===== config.mk =====
export PLATFORM = asap7
export DESIGN_NAME = alu_flag_ir_unit
export DESIGN_NICKNAME = d
export VERILOG_FILES = /design/src/rtl/alu_flag_ir_unit.sv
export SDC_FILE = /design/constraint.sdc
export NUM_CORES = 1
export LEC_CHECK = 0
export BUFFER_PORTS_ARGS = -buffer_cell BUFx3_ASAP7_75t_R
export CAP_MARGIN = 20
export CORE_MARGIN = 1
export CORE_UTILIZATION = 53
export CORNER = BC
export CTS_CLUSTER_DIAMETER = 8
export DETAILED_ROUTE_END_ITERATION = 10
export GPL_TIMING_DRIVEN = 0
export PLACE_DENSITY_LB_ADDON = 0.25
export SETUP_SLACK_MARGIN = 40.0
export SLEW_MARGIN = 15
export SYNTH_ARGS = -nofsm -noshare
export SYNTH_HDL_FRONTEND = slang
export SYNTH_SLANG_ARGS = --single-unit

===== constraint.sdc =====
# times in ps, capacitances in fF
create_clock -name CLK -period 971 [get_ports CLK]
set_clock_uncertainty 5 [all_clocks]
set_input_delay 242.75 -clock CLK [delete_from_list [all_inputs] [get_ports CLK]]
set_output_delay 242.75 -clock CLK [all_outputs]
set_load 10 [all_outputs]

===== src/rtl/alu_flag_ir_unit.sv =====
// alu_flag_ir_unit: 32-bit combinational ALU with a registered NZCV flag register and instruction register.
// Define CARRY_FROM_FDR_EN to take the ALU carry-in from the stored C flag instead of cin.
module alu_flag_ir_unit #(
    parameter logic [31:0] IR_RST_VAL = 32'h0000_0000
) (
    input  logic        CLK,
    input  logic        CLR,
    input  logic [31:0] a,
    input  logic [31:0] b,
    input  logic [4:0]  op,
    input  logic        cin,
    input  logic        frld,
    input  logic        irld,
    input  logic [31:0] ir_in,
    output logic [31:0] result,
    output logic        flag_n,
    output logic        flag_z,
    output logic        flag_c,
    output logic        flag_v,
    output logic [3:0]  fdr_out,
    output logic [31:0] ir_out
);
    logic [3:0]  fdr_q, fdr_d;
    logic [31:0] ir_q, ir_d;
    logic        c, arith;
    logic [31:0] x, y, lr;
    logic [32:0] k, sum;
`ifdef CARRY_FROM_FDR_EN
    logic unused_cin;
    assign unused_cin = cin;
    assign c = fdr_q[1];
`else
    assign c = cin;
`endif
    // Every arithmetic op is x + y + k; subtraction uses ~operand + 1 so sum[32] is NOT borrow.
    always_comb begin
        x = a;
        y = b;
        k = 33'd0;
        arith = 1'b1;
        lr = 32'd0;
        case (op)
            5'd0, 5'd8:  begin arith = 1'b0; lr = a & b; end
            5'd1, 5'd9:  begin arith = 1'b0; lr = a ^ b; end
            5'd2, 5'd10: begin y = ~b; k = 33'd1; end
            5'd3:        begin x = b; y = ~a; k = 33'd1; end
            5'd4, 5'd11: arith = 1'b1;
            5'd5:        k = {32'd0, c};
            5'd6:        begin y = ~b; k = {32'd0, c}; end
            5'd7:        begin x = b; y = ~a; k = {32'd0, c}; end
            5'd12:       begin arith = 1'b0; lr = a | b; end
            5'd13:       begin arith = 1'b0; lr = b; end
            5'd14:       begin arith = 1'b0; lr = a & ~b; end
            5'd15:       begin arith = 1'b0; lr = ~b; end
            5'd16:       y = 32'd4;
            5'd17:       begin arith = 1'b0; lr = a; end
            5'd18:       begin arith = 1'b0; lr = b; end
            5'd19:       begin y = ~32'd4; k = 33'd1; end
            5'd20:       k = 33'd4;
            default:     arith = 1'b0;
        endcase
        sum = {1'b0, x} + {1'b0, y} + k;
        result = arith ? sum[31:0] : lr;
        flag_c = arith ? sum[32] : c;
        flag_v = arith & (x[31] == y[31]) & (sum[31] != x[31]);
    end
    assign flag_n = result[31];
    assign flag_z = (result == 32'd0);
    assign fdr_d = frld ? {flag_n, flag_z, flag_c, flag_v} : fdr_q;
    assign ir_d = irld ? ir_in : ir_q;
    always_ff @(posedge CLK) begin
        if (CLR) begin
            fdr_q <= 4'b0000;
            ir_q <= IR_RST_VAL;
        end else begin
            fdr_q <= fdr_d;
            ir_q <= ir_d;
        end
    end
    assign fdr_out = fdr_q;
    assign ir_out = ir_q;
endmodule


After elaboration in Yosys (flattened, before gate mapping)

Index checks and enable logic that the tools add are counted.

$add $sub $neg: 2
Multiply operators: 0
Div/mod/pow operators: 0
Magnitude comparators: 0
Equality and inequality tests: 22
Shift operators: 0
Mux-type cells: 7
Bitwise gates (word level): 8
Reductions and logical operators: 10

Operators by type and width:

| cell               | count |
|---|---|
| $pmux 32 s7        | 1 |
| $pmux 32 s4        | 1 |
| $and 32x32->32     | 2 |
| $mux 32            | 2 |
| $not 32->32        | 2 |
| $eq 5x4->1 const B | 8 |
| $add 32x32->33     | 1 |
| $add 33x33->33     | 1 |
| $logic_not 32->1   | 1 |
| $or 32x32->32      | 1 |
| $xor 32x32->32     | 1 |
| $eq 5x5->1 const B | 5 |
| $eq 5x3->1 const B | 4 |
| $reduce_or 11->1   | 1 |
| $eq 5x2->1 const B | 2 |
| $pmux 3 s3         | 1 |
| $reduce_or 2->1    | 4 |
| $reduce_or 3->1    | 2 |
| $eq 5x1->1 const B | 1 |
| $logic_not 5->1    | 1 |
| $reduce_or 4->1    | 1 |
| $and 1x1->1        | 2 |
| $mux 1             | 2 |
| $eq 1x1->1         | 1 |
| $ne 1x1->1         | 1 |

Register bits: 36
Bits in latches: 0
Bits in writable memories: 0
ROM bits: 0
Bits of input ports: 106
Output and inout port bits: 72
Logic and storage cells: 51
Memories: 0

Depth between registers and ports, before layout

Gate-level depths: netlist of run 1.

Depth in word-level cells: 7
Mapped depth: 24
Gate-level depth less buffers: 21

Least setup slack after synthesis of run 1

No wires, ideal clock.

Path kind: in2out
Start point: in op[3]
End point: out flag_z
Arrival time: 768.0 ps
Data required time: 723.2 ps
Slack: -44.8 ps
Stages on the path: 23
Buffers on the path: 3
Cells stage by stage: BUFx3 > NOR2x2 > NAND2x1 > BUFx2 > BUFx2 > OA21x2 > OA21x2 > AO21x1 > FAx1 > OR2x2 > AO21x1 > AND3x1 > AND3x1 > OR3x1 > MAJx2 > XNOR2x2 > AO21x1 > OR5x1 > NOR3x1 > AND5x1 > AND5x1 > AND5x1 > AND2x2

Word-level cells in the longest chain between the ends: 7
Elaborated cells between the ends (all ways): 38
Classes of those cells: 2 x add/sub; 20 x eq/ne; 6 x mux; 10 x reduce/logical

RTL lines:

| item                                                         | line | RTL |
|---|---|---|
| start: declaration                                           | 10   | `input logic [4:0] op,` |
| $eq 5x3->1 (tied with other cells)                           | 42   | `case (op)` |
| $reduce_or 3->1 (no line) or $reduce_or 2->1 (tied branches) | --   |  |
| $pmux 32 s4 or $mux 32 (tied branches)                       | 42   |  |
| $add 32x32->33                                               | 62   | `sum = {1'b0, x} + {1'b0, y} + k;` |
| $add 33x33->33                                               | 62   |  |
| $mux 32 (*)                                                  | 63   | `result = arith ? sum[31:0] : lr;` |
| via result[4]                                                | 15   | `output logic [31:0] result,` |
| $logic_not 32->1 (*)                                         | 68   | `assign flag_z = (result == 32'd0);` |
| end: declaration                                             | 17   | `output logic flag_z,` |

The timed path passes the listed nets; every way through them passes the cells marked *.

Final worst setup path of run 1

Start point: in op[4]
End point: out flag_z

Word-level cells in the longest chain between the ends: 7
Elaborated cells between the ends (all ways): 38
Classes of those cells: 2 x add/sub; 20 x eq/ne; 6 x mux; 10 x reduce/logical

RTL lines:

| item                                                         | line |
|---|---|
| $eq 5x3->1 (tied with other cells)                           | 42 |
| $reduce_or 3->1 (no line) or $reduce_or 2->1 (tied branches) | -- |
| $pmux 32 s4 or $mux 32 (tied branches)                       | 42 |
| $add 32x32->33                                               | 62 |
| $add 33x33->33                                               | 62 |
| $mux 32 (*)                                                  | 63 |
| $logic_not 32->1 (*)                                         | 68 |

Mark *: on every way between the ends. The rest lies on a longest branch, timed or not.

==> results.tsv, run 1 <==
stage	metric	value	unit
synth	top_reg_cell synth	DFFHQNx1	
sta	hold violation count in the final report	0	
sta	Final Max Slew Viols	0	
final_layout	multi-input combinational cell area	108.7	µm²
global_routing	largest net degree at the start of global routing	12	
final_layout	nets@finish	1564	
routing	Top Metal Used	M5	
pwr	Sequential Power Share	13.6	%
min_path	Worst Hold Class	reg -> reg	
routing	DRC viols	0	
synth	cell taking the most area after synthesis	AO21x1	
critical_path	reg2reg path depth	3	
final_layout	Fill cells	1420	
clocking	H-tree levels	2	
global_routing	total global routing track utilization	14.98	%
min_path	hold depth	2	
routing	M3 routed WL	1973	µm
routing	drt via density	8.580	
synth	Mapped Nets	1365	
die	FP Rows	58	
run_status	outcome	finished with violations	
placed_design	routability cong.	0.6203	
run_status	failing checks	setup timing	
synth	count leader, synth	AO21x1	
synth	top-area cell type share of the netlist area	11.84	%
pwr	PwrDens	2842	nW/µm²
pwr	P_sw	218.0	µW
critical_path	Worst EP required	723	ps
synth	share of synthesized registers carrying an async set or reset	0	%
critical_path	crit path kind	in -> out	
sta	slew at the pin closest to its max-slew limit	89.81	ps
sta	Fmax	1025	MHz
synth	sequential area share after synthesis	7.892	%
critical_path	Worst R2R Start	fdr_out[1]	
final_layout	area grow syn2layout	17.77	%
clocking	Worst-Skew Late Latency	41	ps
routing	1st-pass router iterations	4	
placed_design	hpwl dp	3251	µm
die	die width	17.84	µm
clocking	CTS Buf Count	5	
pwr	Comb pwr share	77.9	%
die	core box area	246.9	µm²
final_layout	diodes inserted	0	
final_layout	register area	10.50	µm²
routing	Via Count	13480	
synth	top post-synthesis cells by count	180 x AO21x1, 154 x INVx1, 94 x NAND2x1	
routing	DR iter-0 viols	396	
clocking	clock sink count	36	
clocking	Max clock buf depth	2	
sta	Slew headroom	71.94	%
clocking	Root Driver	BUFx4	
synth	Cell Area, Synth	133.0	µm²
critical_path	Worst setup EP type	output pin	
critical_path	worst path arrival time	728	ps
critical_path	Setup crit start kind	primary input	
die	Die Area	318.3	µm²
final_layout	ratio of cells with drive above 1 in the final layout	40.21	%
critical_path	R2R setup slack	884	ps
routing	final WL	4149	µm
sta	Period minus WS final	975.4	ps
clocking	CTS tree	built	
routing	Routed Antenna Nets	0	
sta	final setup violation count	1	
run	MaxCap Viol Count	0	
synth	Synth Area per Inst	0.1060	µm²
synth	Area contributors post-synth	AO21x1 12%, DFFHQNx1 7.9%, OA211x2 7.5%	
synth	post-synthesis cell count	1255	
global_routing	vias in the first global route	11770	
pwr	LEAKAGE	0.1076	µW
die	# IOs	178	
critical_path	largest fanout on the critical path	8	
pwr	Tot Pwr	445.1	µW
die	die height	17.84	µm
synth	#FFs+latches synth	36	
placed_design	IO buf count	166	
clocking	Clock transition at path regs	16	ps
routing	M4 WL	643	µm
critical_path	R2R Path End	fdr_out[1]	
min_path	hold_sp	fdr_out[0]	
synth	post-synth cell types	46	
global_routing	first-pass GRT wire length	6166	µm
routing	DRT M2 WL	1374	µm
min_path	hold endpoint	fdr_out[0]	
placed_design	worst slack, placed	-90.62	ps
pwr	clock power share	8.5	%
pwr	Int Pwr	227.0	µW
routing	Routed wire per std cell	2.641	µm
sta	RSZ-0062 raised after global routing	yes	
sta	Final WS setup	-4.440	ps
die	Starting Density	53.87	%
global_routing	grt total ovfl	0	
sta	period utilization	100.5	%
pwr	net switching fraction of the power	48.97	%
synth	Ys Warns	1	
pwr	worst ir drop on vdd	1.398	mV
[cell families after synthesis]
group,count (synthesis),synth area share (%)
flops,36,7.892
compound gates,526,47.12
xor+xnor,32,3.858
fa+ha+maj,9,1.107
simple gates,407,29.16
buf+inv,245,10.86
[metrics by stage]
stage	TNS [ps]	util [%]	instance area (µm²)	hold slack, ps	instances
finish	-4.440	63.44	156.6	42.77	1571
global route	-17.82	63.44	156.6	43.62	1571
CTS	-0.9796	63.24	156.2	42.28	1568
detailed placement	-209.6	61.41	151.6	42.03	1537
global placement	-183.1	61.41	151.6	40.98	1537
floorplan	-4.206	-	133.7	39.99	1255
[cells in the final DEF, fill, tap and decap left out, types with 14 or more instances in the layout]
cell type  count
OA211x2       86
AND3x1        76
AND2x2        45
AO31x2        14
BUFx6f        15
NAND2x1       89
OR2x2         14
AOI21x1       23
BUFx2         57
AOI22x1       17
NOR2x1        27
OAI21x1       27
AND4x1        22
DFFHQNx1      36
OR3x1         74
XNOR2x2       19
AOI221x1      27
NAND3x1       27
INVx1        150
BUFx3        197
OA21x2        67
AO21x1       178
AO221x1       37
[layout make-up]
type | count | share of cell area, %
Buffer | 90 | 5.575
Clock buffer | 7 | 0.4747
Clock inverter | 1 | 0.04654
Inverter | 155 | 4.375
Multi-Input combinational cell | 974 | 69.39
Sequential cell | 36 | 6.701
Tap cell | 116 | 2.159
Timing Repair Buffer | 192 | 11.28
[power groups by stage]
stage,Clock (µW),Sequential [µW],Combinational (µW)
5_1_grt,39.9,60.7,356
4_1_cts,37.9,60.7,341
6_report,37.9,60.7,347
3_3_place_gp,0,62.5,329
3_5_place_dp,0,62.5,331
2_1_floorplan,0,62.4,266
[routing by layer]
metal  vias up  global-route usage [%]
M1        5017                       -
M2        6999                   34.99
M3        1273                   30.13
M4         190                   4.358
M5           0                   3.360
M6           0                       0
M7           -                       0
[how the worst max path moves through the flow]
stage	slack, ps	endpoint	cells past startpoint	start
6_report	-4	flag_z	24	op[4]
5_1_grt	-18	flag_z	26	op[3]
4_1_cts	-1	flag_z	25	op[1]
2_1_floorplan	-4	flag_z	22	op[0]
3_5_place_dp	-91	flag_z	23	op[3]
3_3_place_gp	-86	flag_z	23	op[3]
[worst max-delay path, stage by stage]
cell     delay [ps]
BUFx6f           13
INVx2            10
OR4x1            37
BUFx6f           19
BUFx12f          12
OA21x2           11
OA21x2           12
AO21x1           18
FAx1             24
OR2x2            21
AO21x1           14
AND3x1           18
AND3x1           18
OR3x1            14
MAJx2            25
AO221x1          28
AO31x2           23
XOR2x2           22
AOI21x1          13
AND5x1           35
AND5x1           31
AND5x2           28
AND2x4           17
BUFx12f          14
[state kept, by name (all words and copies together), names as in the netlist]
| register | count |
|---|---|
| fdr_out | 4 |
| ir_out | 32 |
[what timing repair did]
item                       4_1_cts  5_1_grt
hold buffers                     0        0
setup buffers                   23        3
setup endpoints to repair       19        6
pin swaps                       26       11
gates resized for setup         32        5
No activity file was read; power rests on OpenSTA's default activity.
==> inputs of run 2 (changes only) <==
CORE_ASPECT_RATIO = 1.2   (was default)
==> results.tsv, run 2 (synthesis gave the netlist of run 1 again) <==
stage	metric	value	unit
pwr	P_sw	220.8	µW
pwr	worst ir drop on vdd	1.346	mV
clocking	H-tree levels	2	
critical_path	reg2reg path depth	3	
critical_path	Setup crit start kind	primary input	
routing	Via Count	13330	
clocking	Max clock buf depth	2	
sta	Period minus WS final	969.5	ps
sta	Fmax	1032	MHz
sta	slew at the pin closest to its max-slew limit	95.64	ps
global_routing	first-pass GRT wire length	6089	µm
clocking	Clock transition at path regs	19	ps
pwr	PwrDens	2977	nW/µm²
critical_path	Worst EP required	723	ps
critical_path	crit path kind	in -> out	
global_routing	grt total ovfl	0	
final_layout	most frequent cells in the layout	204 x BUFx3, 178 x AO21x1, 150 x INVx1	
sta	hold violation count in the final report	0	
pwr	LEAKAGE	0.1095	µW
clocking	clock sink count	36	
clocking	CTS Buf Count	5	
pwr	net switching fraction of the power	46.70	%
routing	Routed wire per std cell	2.582	µm
min_path	hold depth	2	
routing	1st-pass router iterations	6	
clocking	CTS tree	built	
placed_design	hpwl dp	3266	µm
global_routing	total global routing track utilization	15.05	%
die	FP Rows	63	
routing	drt via density	8.386	
die	core box area	245.3	µm²
sta	Final Max Slew Viols	0	
die	die width	16.46	µm
critical_path	largest fanout on the critical path	10	
final_layout	nets@finish	1573	
routing	final WL	4106	µm
die	Starting Density	54.24	%
placed_design	IO buf count	166	
sta	RSZ-0062 raised after global routing	yes	
pwr	Int Pwr	251.8	µW
run_status	outcome	finished, final reports clean	
sta	Hold WS	41.13	ps
placed_design	worst slack, placed	-87.26	ps
die	# IOs	178	
sta	Slew headroom	70.11	%
run	MaxCap Viol Count	0	
final_layout	area grow syn2layout	19.37	%
die	die height	19.35	µm
placed_design	routability cong.	0.6494	
sta	final setup violation count	0	
global_routing	largest net degree at the start of global routing	14	
pwr	Comb pwr share	73.9	%
pwr	clock power share	13.3	%
min_path	Worst Hold Class	reg -> reg	
critical_path	worst path arrival time	722	ps
final_layout	ratio of cells with drive above 1 in the final layout	40.64	%
routing	Routed Antenna Nets	0	
routing	DRC viols	0	
clocking	Worst-Skew Late Latency	42	ps
final_layout	max FFs per register	32	
pwr	Sequential Power Share	12.8	%
final_layout	commonest non-fill, non-tap cell in the layout	BUFx3	
sta	Final WS setup	1.538	ps
global_routing	vias in the first global route	11900	
final_layout	diodes inserted	0	
critical_path	R2R setup slack	883	ps
critical_path	Worst setup EP type	output pin	
clocking	Root Driver	BUFx4	
sta	period utilization	99.84	%
routing	DR iter-0 viols	389	
die	Die Area	318.6	µm²
## run 2: changes by cell type in the layout (fill, tap and decap cells not counted)
| cell | before | now |
|---|---|---|
| BUFx6f | 15 | 17 |
| INVx3 | 1 | 0 |
| AND2x4 | 3 | 2 |
| INVx5 | 0 | 1 |
| BUFx3 | 197 | 204 |
| BUFx24 | 0 | 2 |
| AND5x2 | 1 | 2 |
| AND5x1 | 3 | 2 |
| BUFx12f | 9 | 10 |
| AND2x2 | 45 | 46 |
| BUFx4f | 6 | 3 |
## run 2: path summary, 6_finish.rpt
check | from | end
setup reg to reg | fdr_out[1] | fdr_out[1]
hold / removal | fdr_out[0] | fdr_out[0]
setup / recovery | op[1] | flag_z
hold reg to reg | fdr_out[0] | fdr_out[0]
## run 2: stage by stage
stage / instances / TNS (ps) / utilization [%] / area, µm² / total power [µW]
after floorplan: 1255 / -4.206 / - / 133.7 / 328.1
after global routing: 1590 / -10.05 / 64.74 / 158.8 / 483.7
after detailed placement: 1547 / -230.4 / 61.95 / 151.9 / 393.5
final: 1590 / 0 / 64.74 / 158.8 / 472.7
after global placement: 1547 / -205.9 / 61.95 / 151.9 / 391.7
after CTS: 1581 / -1.060 / 64.15 / 157.3 / 463.9
## run 2: layout make-up
| cell class | count | area, µm² |
|---|---|---|
| multi-input cells | 974 | 108.8 |
| fillers | 1415 | 86.47 |
| repair buffers | 201 | 18.52 |
| flip-flops and latches | 36 | 10.50 |
| plain buffers | 90 | 8.938 |
| inverters | 155 | 6.853 |
| well taps | 126 | 3.674 |
| clock buffers | 7 | 1.385 |
| clock inverters | 1 | 0.1021 |
## run 2: worst max-delay path, cell delays in order
cell and delay [ps]:
BUFx12f 10, BUFx12f 13, AND2x4 18, NAND2x2 11
BUFx6f 14, BUFx12f 14, OA21x2 16, OA21x2 16
AO21x1 18, FAx1 18, BUFx3 20, BUFx6f 13
OR3x1 19, AND4x1 13, OR3x1 24, MAJx2 28
AO21x1 21, AO211x2 26, BUFx6f 17, NAND3x1 7
AND4x1 25, OA211x2 21, AND5x2 30, AND5x2 25
AND2x4 15, BUFx12f 13
## run 2: timing repair
action / 4_1_cts / 5_1_grt
resized for setup: 30 / 11
cloned: 0 / 0
hold buffers: 0 / 0
endpoints found under the setup margin: 23 / 6
pin swaps: 27 / 28
setup buffers: 26 / 9
## run 2: power by group through the flow
stage | Clock [µW] | Sequential, µW | Combinational (µW)
final | 62.8 | 60.5 | 349
after global routing | 64.6 | 60.6 | 359
after CTS | 63.0 | 60.6 | 340
after detailed placement | 0 | 62.5 | 331
after global placement | 0 | 62.4 | 329
after floorplan | 0 | 62.4 | 266
## run 2: metal layers
metal	vias up	wire, µm	global-route usage (%)	part of all wire (%)
M3	1097	2125	33.64	52
M5	0	140	3.812	3.4
M7	-	0	0	0
M6	0	0	0	0
M1	5035	-	-	-
M2	7056	1303	31.77	32
M4	145	536	3.053	13
